--- src/rtl/ahb_pkg.sv ---
// rtl/ahb_pkg.sv - shared AHB types and constants for the decode/mux slice
package ahb_pkg;

  typedef enum logic [1:0] {
    IDLE   = 2'd0,
    BUSY   = 2'd1,
    NONSEQ = 2'd2,
    SEQ    = 2'd3
  } htrans_e;

  localparam logic [1:0] HRESP_OKAY  = 2'd0;
  localparam logic [1:0] HRESP_ERROR = 2'd1;

  typedef enum logic [1:0] {
    DS_IDLE = 2'd0,
    DS_ERR1 = 2'd1,
    DS_ERR2 = 2'd2
  } ds_state_e;

  // NONSEQ and SEQ are the only transfer types that demand a real response
  function automatic logic htrans_active(input logic [1:0] t);
    return (t == NONSEQ) || (t == SEQ);
  endfunction

endpackage

--- src/rtl/ahb_decode_mux_if.sv ---
// rtl/ahb_decode_mux_if.sv - bus bundle between master, decoder and slave bank
interface ahb_decode_mux_if #(
  parameter int ADDR_W  = 32,
  parameter int DATA_W  = 32,
  parameter int NUM_SLV = 4,
  parameter int HRESP_W = 2
);

  logic [ADDR_W-1:0]          HADDR;
  logic [1:0]                 HTRANS;
  logic [NUM_SLV-1:0]         HSEL_S;
  logic [NUM_SLV-1:0]         HREADYOUT_S;
  logic [NUM_SLV*HRESP_W-1:0] HRESP_S;
  logic [NUM_SLV*DATA_W-1:0]  HRDATA_S;
  logic                       HREADY;
  logic [HRESP_W-1:0]         HRESP;
  logic [DATA_W-1:0]          HRDATA;

  // environment side: master address phase plus slave-bank responses
  modport master (
    output HADDR, HTRANS, HREADYOUT_S, HRESP_S, HRDATA_S,
    input  HSEL_S, HREADY, HRESP, HRDATA
  );

  // decoder side
  modport slave (
    input  HADDR, HTRANS, HREADYOUT_S, HRESP_S, HRDATA_S,
    output HSEL_S, HREADY, HRESP, HRDATA
  );

endinterface

--- src/rtl/ahb_default_slave.sv ---
// rtl/ahb_default_slave.sv - two-cycle ERROR responder for unmapped accesses
module ahb_default_slave
  import ahb_pkg::*;
#(
  parameter int HRESP_W = 2,
  parameter int CNT_W   = 16
) (
  input  logic               HCLK,
  input  logic               HRESET,
  input  logic               HREADY,
  input  logic               miss_active,
  input  logic               err_cnt_clr,
  output logic               ds_hready,
  output logic [HRESP_W-1:0] ds_hresp,
  output logic [CNT_W-1:0]   err_cnt
);

  ds_state_e state, state_nxt;
  logic      enter_err;

  // state register
  always_ff @(posedge HCLK) begin
    if (HRESET) state <= DS_IDLE;
    else        state <= state_nxt;
  end

  // next state; a new address phase is only sampled while HREADY is high
  always_comb begin
    state_nxt = state;
    enter_err = 1'b0;
    case (state)
      DS_IDLE: begin
        if (HREADY && miss_active) begin
          state_nxt = DS_ERR1;
          enter_err = 1'b1;
        end
      end
      DS_ERR1: state_nxt = DS_ERR2;
      DS_ERR2: begin
        if (HREADY && miss_active) begin
          state_nxt = DS_ERR1;
          enter_err = 1'b1;
        end else if (HREADY) begin
          state_nxt = DS_IDLE;
        end
      end
      default: state_nxt = DS_IDLE;
    endcase
  end

  // Moore outputs kept off HREADY so the global ready path has no loop
  assign ds_hready = (state != DS_ERR1);
  assign ds_hresp  = (state == DS_IDLE) ? HRESP_W'(HRESP_OKAY) : HRESP_W'(HRESP_ERROR);

  // saturating decode-error counter; clear beats a same-cycle increment
  always_ff @(posedge HCLK) begin
    if (HRESET)                          err_cnt <= '0;
    else if (err_cnt_clr)                err_cnt <= '0;
    else if (enter_err && err_cnt != '1) err_cnt <= err_cnt + CNT_W'(1);
  end

endmodule

--- src/rtl/ahb_decode_mux.sv ---
// rtl/ahb_decode_mux.sv - N-slave AHB address decoder and response multiplexer
module ahb_decode_mux
  import ahb_pkg::*;
#(
  parameter int                      ADDR_W   = 32,
  parameter int                      DATA_W   = 32,
  parameter int                      NUM_SLV  = 4,
  parameter int                      HRESP_W  = 2,
  parameter logic [NUM_SLV*ADDR_W-1:0] SLV_BASE = '0,
  parameter logic [NUM_SLV*ADDR_W-1:0] SLV_MASK = '0,
  parameter int                      CNT_W    = 16
) (
  input  logic                   HCLK,
  input  logic                   HRESET,
  ahb_decode_mux_if.slave        bus,
  output logic [CNT_W-1:0]       err_cnt,
  input  logic                   err_cnt_clr
);

  // slave indices 0..NUM_SLV-1, the default slave takes the next code
  localparam int                SEL_W       = $clog2(NUM_SLV + 1);
  localparam logic [SEL_W-1:0]  SEL_DEFAULT = SEL_W'(NUM_SLV);

  logic [SEL_W-1:0]   dec_sel;
  logic [SEL_W-1:0]   dp_sel;
  logic               miss_active;
  logic               ds_hready;
  logic [HRESP_W-1:0] ds_hresp;

  // address decode; scanning downward lets the lowest-index hit win
  always_comb begin
    dec_sel = SEL_DEFAULT;
    for (int i = NUM_SLV - 1; i >= 0; i--) begin
      if ((SLV_MASK[i*ADDR_W +: ADDR_W] != '0) &&
          ((bus.HADDR & SLV_MASK[i*ADDR_W +: ADDR_W]) == SLV_BASE[i*ADDR_W +: ADDR_W]))
        dec_sel = SEL_W'(i);
    end
  end

  // one-hot selects, driven regardless of HTRANS
  always_comb begin
    bus.HSEL_S = '0;
    for (int i = 0; i < NUM_SLV; i++)
      bus.HSEL_S[i] = (dec_sel == SEL_W'(i));
  end

  assign miss_active = (dec_sel == SEL_DEFAULT) && htrans_active(bus.HTRANS);

  // data-phase owner follows the accepted address phase
  always_ff @(posedge HCLK) begin
    if (HRESET)          dp_sel <= SEL_DEFAULT;
    else if (bus.HREADY) dp_sel <= dec_sel;
  end

  // return mux; the default slave never returns read data
  always_comb begin
    bus.HREADY = ds_hready;
    bus.HRESP  = ds_hresp;
    bus.HRDATA = '0;
    for (int i = 0; i < NUM_SLV; i++) begin
      if (dp_sel == SEL_W'(i)) begin
        bus.HREADY = bus.HREADYOUT_S[i];
        bus.HRESP  = bus.HRESP_S[i*HRESP_W +: HRESP_W];
        bus.HRDATA = bus.HRDATA_S[i*DATA_W +: DATA_W];
      end
    end
  end

  ahb_default_slave #(
    .HRESP_W (HRESP_W),
    .CNT_W   (CNT_W)
  ) u_default_slave (
    .HCLK        (HCLK),
    .HRESET      (HRESET),
    .HREADY      (bus.HREADY),
    .miss_active (miss_active),
    .err_cnt_clr (err_cnt_clr),
    .ds_hready   (ds_hready),
    .ds_hresp    (ds_hresp),
    .err_cnt     (err_cnt)
  );

endmodule

--- src/flat_wrapper.sv ---
// flat-port wrapper written by rule: the top's interface ports become plain ports
module ahb_decode_mux_flat import ahb_pkg::*;
#(
  parameter int                      ADDR_W   = 32,
  parameter int                      DATA_W   = 32,
  parameter int                      NUM_SLV  = 4,
  parameter int                      HRESP_W  = 2,
  parameter logic [NUM_SLV*ADDR_W-1:0] SLV_BASE = '0,
  parameter logic [NUM_SLV*ADDR_W-1:0] SLV_MASK = '0,
  parameter int                      CNT_W    = 16
)
  (HCLK, HRESET, err_cnt, err_cnt_clr, bus_HADDR, bus_HTRANS, bus_HREADYOUT_S, bus_HRESP_S, bus_HRDATA_S, bus_HSEL_S, bus_HREADY, bus_HRESP, bus_HRDATA);
  ahb_decode_mux_if #(.ADDR_W(ADDR_W), .DATA_W(DATA_W), .NUM_SLV(NUM_SLV), .HRESP_W(HRESP_W)) bus_i ();
  input  logic HCLK;
  input  logic HRESET;
  output logic [CNT_W-1:0] err_cnt;
  input  logic err_cnt_clr;
  input wire logic [$bits(bus_i.HADDR)-1:0] bus_HADDR;
  input wire logic [$bits(bus_i.HTRANS)-1:0] bus_HTRANS;
  input wire logic [$bits(bus_i.HREADYOUT_S)-1:0] bus_HREADYOUT_S;
  input wire logic [$bits(bus_i.HRESP_S)-1:0] bus_HRESP_S;
  input wire logic [$bits(bus_i.HRDATA_S)-1:0] bus_HRDATA_S;
  output wire logic [$bits(bus_i.HSEL_S)-1:0] bus_HSEL_S;
  output wire logic [$bits(bus_i.HREADY)-1:0] bus_HREADY;
  output wire logic [$bits(bus_i.HRESP)-1:0] bus_HRESP;
  output wire logic [$bits(bus_i.HRDATA)-1:0] bus_HRDATA;
  assign bus_i.HADDR = bus_HADDR;
  assign bus_i.HTRANS = bus_HTRANS;
  assign bus_i.HREADYOUT_S = bus_HREADYOUT_S;
  assign bus_i.HRESP_S = bus_HRESP_S;
  assign bus_i.HRDATA_S = bus_HRDATA_S;
  assign bus_HSEL_S = bus_i.HSEL_S;
  assign bus_HREADY = bus_i.HREADY;
  assign bus_HRESP = bus_i.HRESP;
  assign bus_HRDATA = bus_i.HRDATA;
  ahb_decode_mux #(.ADDR_W(ADDR_W), .DATA_W(DATA_W), .NUM_SLV(NUM_SLV), .HRESP_W(HRESP_W), .SLV_BASE(SLV_BASE), .SLV_MASK(SLV_MASK), .CNT_W(CNT_W)) u_core (.HCLK(HCLK), .HRESET(HRESET), .bus(bus_i), .err_cnt(err_cnt), .err_cnt_clr(err_cnt_clr));
endmodule
--- config.mk ---
export PLATFORM = asap7
export DESIGN_NAME = ahb_decode_mux_flat
export DESIGN_NICKNAME = d
export VERILOG_FILES = /design/src/rtl/ahb_pkg.sv /design/src/rtl/ahb_decode_mux_if.sv /design/src/rtl/ahb_default_slave.sv /design/src/rtl/ahb_decode_mux.sv /design/src/flat_wrapper.sv
export SDC_FILE = /design/constraint.sdc
export NUM_CORES = 1
export LEC_CHECK = 0
export BUFFER_PORTS_ARGS = -buffer_cell BUFx4_ASAP7_75t_R
export CAP_MARGIN = 0
export CORE_MARGIN = 1.5
export CORE_UTILIZATION = 26
export CORNER = TC
export DETAILED_ROUTE_END_ITERATION = 7
export PLACE_DENSITY = 0.88
export SETUP_SLACK_MARGIN = 40.0
export SKIP_CTS_REPAIR_TIMING = 1
export SLEW_MARGIN = 20
export SYNTH_ARGS = -nofsm -noshare
export SYNTH_HDL_FRONTEND = slang
export SYNTH_SLANG_ARGS = --single-unit
--- constraint.sdc ---
# times in ps, capacitances in fF
create_clock -name HCLK -period 230 [get_ports HCLK]
set_input_delay 34.5 -clock HCLK [delete_from_list [all_inputs] [get_ports HCLK]]
set_output_delay 34.5 -clock HCLK [all_outputs]
set_load 2 [all_outputs]
==> run metrics, run 1 <==
DRT Wirelength ~350 microns; Seq cells post-synth 18; Inserted Diodes 0; fillers approximately 300; status finished with violations; GPL Wtd Cong 0.512; fin nets around 380; Tot GR Track Use under 10%; Die Area between 100 and 150 sq um; Critical Path Fanout Max 7; pwr dens a little over 7000 nW/um^2; worst reg2reg path endpoint u_core.u_default_slave.err_cnt[12]; cts bufs inserted 3; post-synthesis adder-cell area fraction 0%; Yosys cell types 24; Tot Pwr approximately 0.00016 W; ratio of cells with drive above 1 in the final layout 50.7%; largest net degree at the start of global routing 17; Max IR drop VDD approximately 0.0022 V; CP Launch Type flop; Avg Vias per Cell roughly 4.7; Initial Util 27.0%; Hold Path Sink u_core.u_default_slave.state[1]; worst slack, placed -29.0 ps; Vias about 1,200; number of detailed-route iterations in the first pass 2; Critical Path AT slightly above 300 ps; synth cell count leaders BUFx2 (38), DFFHQNx1 (18), INVx1 (18); R2R Setup Slk -29 ps; area delta synth->final 47.5%; final-report setup violation count 11; syn avg cell area between 0.1 and 0.15 sq um; cells after synthesis around 140; footprint of the multi-input gates slightly above 7 sq um; leakage power about 29 nW; Final WS setup -28.8 ps; xor/xnor share of the synthesized area ~6.2%; drc violations 0; max_slew headroom between 60 and 70%; worst hold start HRESET; DRT iter0 DRCs 14; Die X 10.8 microns; crit-path max cell delay about 59 ps; CTS clock-pin slew for the worst setup and hold paths between 30 and 40 ps; clock root cell BUFx2; Largest delay share family, worst path simple AND/OR/NAND/NOR gates; type of the worst setup path reg -> reg; row count 28; Critical Path Slowest Stage Cell DFFHQNx1; CTS tree built; reg2reg start u_core.u_default_slave.err_cnt[2]; CP bufs+invs 0; M2 GRT Util ~6.2%; core area a little under 60 sq um; max_cap viols 0; Max Fclk 3.86 GHz; first-pass GRT wire length around 490 microns; setup tns final -196 ps; M3 Use GR roughly 5.8%; most frequent cell after synthesis BUFx2; Mapped Area 15.9 sq um; Worst path most repeated cell OR3x2; H-tree levels 1; max-slew violations 0; sequential area share after synthesis between 30% and 40%; post-layout min period 259 ps; Simple-Gate Fraction of Synth Area slightly above 30%; cells along the critical path OR3x2, OR3x2, OR4x2, OR3x1, AND3x2; Worst setup EP type flop; largest area contributor in the netlist DFFHQNx1; busiest metal layer after global routing M2; top_reg_cell synth DFFHQNx1; asr flop ratio synth 0%; clock skew slightly below 4 ps; Worst-Skew Late Latency between 40 and 50 ps; Placed Cells incl. Taps 240; Hold WC Path Type in -> reg; DR WL/cell approximately 1.3 microns; Tightest Pin Transition between 100 and 150 ps; post-synth top area share around 33%; I/O pin total between 200 and 250; Overflow after GRT 0; Crit. Startpoint u_core.u_default_slave.err_cnt[2]; compound-cell area share of the yosys netlist 6.89%; CP required between 200 and 300 ps; Register Area around 5.2 sq um; reg2reg path depth 5; hold depth 2; clk sink count 18; largest family of logic cells by synthesized area simple AND/OR/NAND/NOR gates; YS warnings 1; violated checks setup timing; DRT antenna net count 0; number of global-route vias before repair ~1,100; clock buffer depth 2; DP Wirelength between 200 and 300 microns; Die Height between 10 and 15 microns; I/O Buffers 21; unrepaired setup endpoints after global routing true; GR M4 Demand/Resource under 10%; Final Hold Viols 0; final non-filler cell total roughly 260; fin crit share 113%; synth top area cells DFFHQNx1 (33%), BUFx2 (17%), INVx1 (5.0%), OR3x1 (4.4%), XNOR2x2 (4.0%)
==> metrics by stage <==
| stage | instance area, sq um | hold slack [ps] | utilization (%) |
|---|---|---|---|
| after floorplan | 17.5 | 31.9 | - |
| after global placement | 20.4 | 57.7 | 34.7 |
| after detailed placement | 20.4 | 57.9 | 34.7 |
| after CTS | 20.7 | 2.80 | 35.2 |
| after global routing | 23.4 | 0.528 | 39.8 |
| final | 23.4 | 3.47 | 39.8 |
==> layout by cell type, fill, tap and decap left out, drive strengths merged <==
master,synthesis,layout
INV,18,18
OR4,4,4
AND2,6,6
OR2,5,5
BUF,38,64
XNOR2,6,6
NOR3,2,2
NAND2,8,8
AO21,6,6
NOR2,5,5
OR3,10,10
TIELO,1,37
OA21,1,1
AND3,9,9
OR5,2,2
DFFHQN,18,18
OAI21,4,4
==> worst register-to-register path, stage by stage, from the launching register on <==
cell and delay (ps):
DFFHQNx1 59, OR3x2 45, OR3x2 48, OR4x2 58, OR3x1 32, AND3x2 18
==> cell families (layout without fill, tap and decap cells) <==
kind of cell | count (synthesis) | after routing
simple gates | 51 | 51
other cells | 1 | 37
compound gates | 11 | 11
flops | 18 | 18
xor+xnor | 6 | 6
buf+inv | 56 | 82
==> power breakdown <==
group | switching [W] | internal, W | total [W]
Clock | 0.0000294 | 0.0000214 | 0.0000508
Sequential | 0.000000648 | 0.0000927 | 0.0000934
Combinational | 0.0000145 | 0.00000606 | 0.0000206
==> cell type report <==
type	count	area share, %
tap	56	6.97
multi-input combinational	68	30.1
sequential	18	22.4
timing repair buffer	60	27.5
tie	37	6.91
clock buffer	4	1.43
inverter	18	4.73
==> state kept, by name, summed over array words and instances, names as in the netlist <==
| name | cells |
|---|---|
| u_core.u_default_slave.state | 2 |
| u_core.u_default_slave.err_cnt | 16 |
==> how the worst max path moves through the flow <==
stage | end | slack (ps) | cells past startpoint
final | u_core.u_default_slave.err_cnt[12] | -29 | 5
after global routing | u_core.u_default_slave.err_cnt[12] | -34 | 5
after CTS | u_core.u_default_slave.err_cnt[12] | -31 | 5
after detailed placement | u_core.u_default_slave.err_cnt[15] | -29 | 5
after global placement | u_core.u_default_slave.err_cnt[15] | -28 | 5
after floorplan | u_core.u_default_slave.err_cnt[15] | -34 | 5
==> per-layer routing <==
metal	vias to the layer above	wire (microns)	share of wire, %
M2	612	115	33
M4	27	58	17
M1	500	-	-
M5	2	19	5.4
M3	95	157	45
M6	0	0	0
M7	-	0	0
Note: power is estimated with default switching activity, not from simulation.
==> run 2, diff against run 1 <==
--- a/config.mk
+++ b/config.mk
@@ -11,7 +11,9 @@
 export CORE_UTILIZATION = 26
 export CORNER = TC
 export DETAILED_ROUTE_END_ITERATION = 7
+export HOLD_SLACK_MARGIN = 8.0
 export PLACE_DENSITY = 0.88
+export REMOVE_ABC_BUFFERS = 1
 export SETUP_SLACK_MARGIN = 40.0
 export SKIP_CTS_REPAIR_TIMING = 1
 export SLEW_MARGIN = 20
==> run 2 against run 1 <==
The flow still finishes with violations (setup timing). Combinational power about the same. Routed wire length grew 5.7%. Clock skew grew 0.16 ps. Global-route usage grew 0.063 points. Flip-flop and latch count did not move. Hold slack improved by 15 ps. Register-to-register slack about the same. Via count rose by 3.1%. Critical path depth stayed put. Sequential power is essentially flat. Largest power group unchanged.
==> run metrics, run 2 (synthesis gave the netlist of run 1 again) <==
Die Area 117 sq um; Die X 10.8 microns; fin nets roughly 390; Top reg by flops u_core.u_default_slave.err_cnt; Tot Pwr between 0.00015 and 0.0002 W; row count 28; max_cap viols 0; DRT antenna net count 0; number of global-route vias before repair between 1,000 and 1,500; DRT M2 WL 124 microns; number of detailed-route iterations in the first pass 2; DRT iter0 DRCs 22; clock skew about 4.1 ps; leakage power 29.7 nW; Placed Cells incl. Taps 241; Hold WC Path Type in -> reg; Final WS setup -30.1 ps; Avg Vias per Cell around 4.8; core area just under 60 sq um; fillers between 200 and 300; M4 WL just under 50 microns; DRT Wirelength 370 microns; violated checks setup timing; final non-filler cell total about 270; Initial Util a little over a quarter; Worst setup EP type flop; M3 WL 179 microns; H-tree levels 1; clk sink count 18; fin crit share 113%; max reg flops 16; Critical Path AT just over 300 ps; final instance area about 24 sq um; max-slew violations 0; I/O pin total approximately 230; Max Fclk 3.84 GHz; Tightest Pin Transition about 110 ps; first-pass GRT wire length 503 microns; most common cell after layout, fill and taps aside BUFx3; clock root cell BUFx2; unrepaired setup endpoints after global routing true; type of the worst setup path reg -> reg; DP Wirelength between 200 and 300 microns; Max IR drop VDD 0.00221 V; Overflow after GRT 0; pwr dens 7000 nW/um^2; CTS tree built; drc violations 0; Vias ~1,300; CP required between 200 and 300 ps; commonest non-fill, non-tap cells in the layout BUFx3 (40), TIELOx1 (37), DFFHQNx1 (18); dpl cell area approximately 20 sq um; max_slew headroom about 66%; Final Hold Viols 0; top sig layer M5; ratio of cells with drive above 1 in the final layout between 50% and 60%; Critical Path Fanout Max 7; CTS clock-pin slew for the worst setup and hold paths 33 ps; CP Launch Type flop; largest net degree at the start of global routing 17; Inserted Diodes 0; post-layout min period ~260 ps; Die Height about 11 microns; DR WL/cell about 1.4 microns; GPL Wtd Cong ~0.5; clock buffer depth 2; cts bufs inserted 3; setup tns final -201 ps; status finished with violations; I/O Buffers 21; area delta synth->final 49.8%; Largest regs u_core.u_default_slave.err_cnt: 16 flops, u_core.u_default_slave.state: 2 flops; final-report setup violation count 14; Worst-Skew Late Latency roughly 46 ps; Tot GR Track Use around 3.4%
-- run 2: cell types whose count changed in the layout (fill, tap and decap cells not counted), sizes merged --
cell | previous run | this run
BUF | 64 | 69
-- run 2: stage by stage --
| stage | hold WS [ps] | utilization, % | setup WS, ps |
|---|---|---|---|
| floorplan | 31.9 | - | -36.6 |
| global placement | 57.9 | 34.8 | -28.9 |
| finish | 18.3 | 40.5 | -30.1 |
| global route | 16.7 | 40.5 | -38.1 |
| CTS | 3.24 | 35.4 | -32.4 |
| detailed placement | 58.0 | 34.8 | -31.8 |
-- run 2: layer usage --
metal | vias to the layer above | track usage, %
M6 | 0 | 0
M5 | 0 | 0.880
M1 | 511 | -
M3 | 81 | 6.41
M7 | - | 0
M2 | 655 | 6.38
M4 | 27 | 3.12
-- run 2: final timing paths --
check                               startpoint                                  to  slack (ps)  depth (start not counted)
max          u_core.u_default_slave.err_cnt[1]  u_core.u_default_slave.err_cnt[12]         -30                          5
min reg2reg    u_core.u_default_slave.state[0]     u_core.u_default_slave.state[0]          75                          2
min                                     HRESET     u_core.u_default_slave.state[1]          18                          3
max reg2reg  u_core.u_default_slave.err_cnt[1]  u_core.u_default_slave.err_cnt[12]         -30                          5
-- run 2: cell type report --
type	instances	area (sq um)	area share, %
repair buffers	65	6.81	28.6
flip-flops and latches	18	5.25	22.1
tie cells	37	1.62	6.81
multi-input cells	68	7.04	29.6
inverters	18	1.09	4.60
clock buffers	4	0.335	1.41
well taps	56	1.63	6.87
-- run 2: critical path, stage by stage (launching register included) --
cell      delay [ps]
DFFHQNx1          59
OR3x2             45
OR3x2             47
OR4x2             58
OR3x1             32
AND3x2            18
-- run 2: power by group --
part | switching (W) | internal [W] | leakage [nW]
sequential | 0.000000649 | 0.0000927 | 3.95
clock | 0.0000308 | 0.0000214 | 0.341
combinational | 0.0000146 | 0.00000628 | 25.4
total | 0.0000461 | 0.000120 | 29.7
==> run 3, diff against run 2 <==
--- a/config.mk
+++ b/config.mk
@@ -8,11 +8,11 @@
 export BUFFER_PORTS_ARGS = -buffer_cell BUFx4_ASAP7_75t_R
 export CAP_MARGIN = 0
 export CORE_MARGIN = 1.5
-export CORE_UTILIZATION = 26
+export CORE_UTILIZATION = 28
 export CORNER = TC
 export DETAILED_ROUTE_END_ITERATION = 7
-export HOLD_SLACK_MARGIN = 8.0
-export PLACE_DENSITY = 0.88
+export HOLD_SLACK_MARGIN = 2.0
+export PLACE_DENSITY = 0.9
 export REMOVE_ABC_BUFFERS = 1
 export SETUP_SLACK_MARGIN = 40.0
 export SKIP_CTS_REPAIR_TIMING = 1
==> constraint.sdc (replaced) <==
# times in ps, capacitances in fF
create_clock -name HCLK -period 290 [get_ports HCLK]
set_input_delay 43.5 -clock HCLK [delete_from_list [all_inputs] [get_ports HCLK]]
set_output_delay 43.5 -clock HCLK [all_outputs]
set_load 2 [all_outputs]
==> run 3 against run 2 <==
Sequential share of layout area rose by 3.7 points. First-iteration DRC count rose by 41%. Sequential power fell by 21%. Routed wire length fell by 6.8%. The flow now finishes without violations. Non-clock buffer count fell by 26. Clock power fell by 21%. Hold slack got worse by 6.4 ps. Count of clock-buffer cells in the layout did not move. Critical endpoint unchanged. Register-to-register slack improved by 56 ps.
==> run metrics, run 3 (synthesis gave the netlist of run 1 again) <==
Int Power about 0.000094 W; CP Launch Type flop; clock buffer depth 2; Worst-Skew Late Latency 47 ps; setup tns final 0 ps; DRT Wirelength between 300 and 400 microns; area delta synth->final 28.3%; Final WS setup roughly 26 ps; Die Height roughly 11 microns; fin nets roughly 360; R2R Setup Slk around 26 ps; Critical Path AT around 310 ps; H-tree levels 1; status finished, final reports clean; final-report setup violation count 0; drc violations 0; final non-filler cell total between 200 and 250; M3 WL around 160 microns; leakage power about 21 nW; most common cell after layout, fill and taps aside TIELOx1; number of detailed-route iterations in the first pass 2; Initial Util between 20% and 30%; max-slew violations 0; DRT iter0 DRCs 31; Tightest Pin Transition ~110 ps; first-pass GRT wire length 527 microns; DRT M2 WL 118 microns; clk sink count 18; clock share of power approximately a third; Final Hold Viols 0; Largest regs u_core.u_default_slave.err_cnt: 16 flops, u_core.u_default_slave.state: 2 flops; Tot GR Track Use between 3 and 4%; switching pwr approximately 0.000036 W; I/O pin total between 200 and 250; GPL Wtd Cong slightly below 0.5; post-layout min period 264 ps; Seq pwr share 57.0%; type of the worst setup path reg -> reg; Overflow after GRT 0; CTS clock-pin slew for the worst setup and hold paths 32 ps; M4 WL ~36 microns; Worst setup EP type flop; clock skew approximately 4.6 ps; pwr dens 6390 nW/um^2; Avg Vias per Cell roughly 4.9; max_cap viols 0; ratio of cells with drive above 1 in the final layout 35.9%; Die Area 111 sq um; DP Wirelength between 200 and 300 microns; fin crit share between 90% and 100%; CTS tree built; Sw Ratio roughly 28%; number of global-route vias before repair 1,113; fillers 272; Critical Path Fanout Max 5; footprint of the multi-input gates between 7 and 8 sq um; largest net degree at the start of global routing 17; Register Area between 5 and 6 sq um; power share of the combinational group between 10% and 20%; cts bufs inserted 3; Inserted Diodes 0; max_slew headroom 66.2%; DRT antenna net count 0; top sig layer M5; row count 27; Hold WC Path Type in -> reg; Die X roughly 11 microns; worst slack, placed 17.9 ps; dpl cell area slightly below 20 sq um; max reg flops 16; Vias roughly 1,200; DR WL/cell ~1.4 microns; core area ~55 sq um; CP required between 300 and 400 ps; commonest non-fill, non-tap cells in the layout TIELOx1 (37), BUFx4 (21), INVx1 (18), DFFHQNx1 (18), BUFx3 (17); Max IR drop VDD about 0.0016 V; Placed Cells incl. Taps approximately 230; I/O Buffers 21; final instance area roughly 20 sq um; Max Fclk between 3 and 4 GHz; Top reg by flops u_core.u_default_slave.err_cnt; unrepaired setup endpoints after global routing true; clock root cell BUFx2
==> run 3: path summary, 6_finish.rpt <==
check,start,end,cells after the start
worst max-delay path,u_core.u_default_slave.err_cnt[2],u_core.u_default_slave.err_cnt[12],5
worst min-delay path,HRESET,u_core.u_default_slave.state[1],2
worst max register to register,u_core.u_default_slave.err_cnt[2],u_core.u_default_slave.err_cnt[12],5
worst min register to register,u_core.u_default_slave.state[1],u_core.u_default_slave.state[1],2
==> run 3: final cells by class <==
cell class,count,area share (%)
Multi-Input combinational cell,68,34.5
Clock buffer,4,1.65
Tie cell,37,7.95
Tap cell,54,7.73
Timing Repair Buffer,39,18.5
Inverter,18,3.87
Sequential cell,18,25.8
==> run 3: per-layer routing <==
metal  vias to the layer above  GRT usage, %
M1                         458             -
M2                         582          7.50
M3                          90          6.75
M4                          35          2.04
M5                           0          2.57
M6                           0             0
M7                           -             0
==> run 3: stage by stage <==
step / hold slack, ps / total power [W] / utilization (%)
6_report: 11.9 / 0.000130 / 37.2
5_1_grt: 10.7 / 0.000133 / 37.2
4_1_cts: 12.4 / 0.000129 / 35.8
3_5_place_dp: 67.5 / 0.0000916 / 35.2
3_3_place_gp: 67.6 / 0.0000916 / 35.2
2_1_floorplan: 40.9 / 0.0000878 / -
==> run 3: power by group through the flow <==
stage / combinational [W] / clock, W / sequential, W
finish: 0.0000147 / 0.0000412 / 0.0000741
global route: 0.0000158 / 0.0000435 / 0.0000742
CTS: 0.0000142 / 0.0000410 / 0.0000742
detailed placement: 0.0000142 / 0 / 0.0000775
global placement: 0.0000141 / 0 / 0.0000774
floorplan: 0.0000102 / 0 / 0.0000776
==> run 3: worst max-delay path, stage by stage (launching register included) <==
cell and delay (ps):
DFFHQNx1 64, OR3x2 45, OR3x2 45, OR4x2 58
OR3x1 33, AND3x2 18
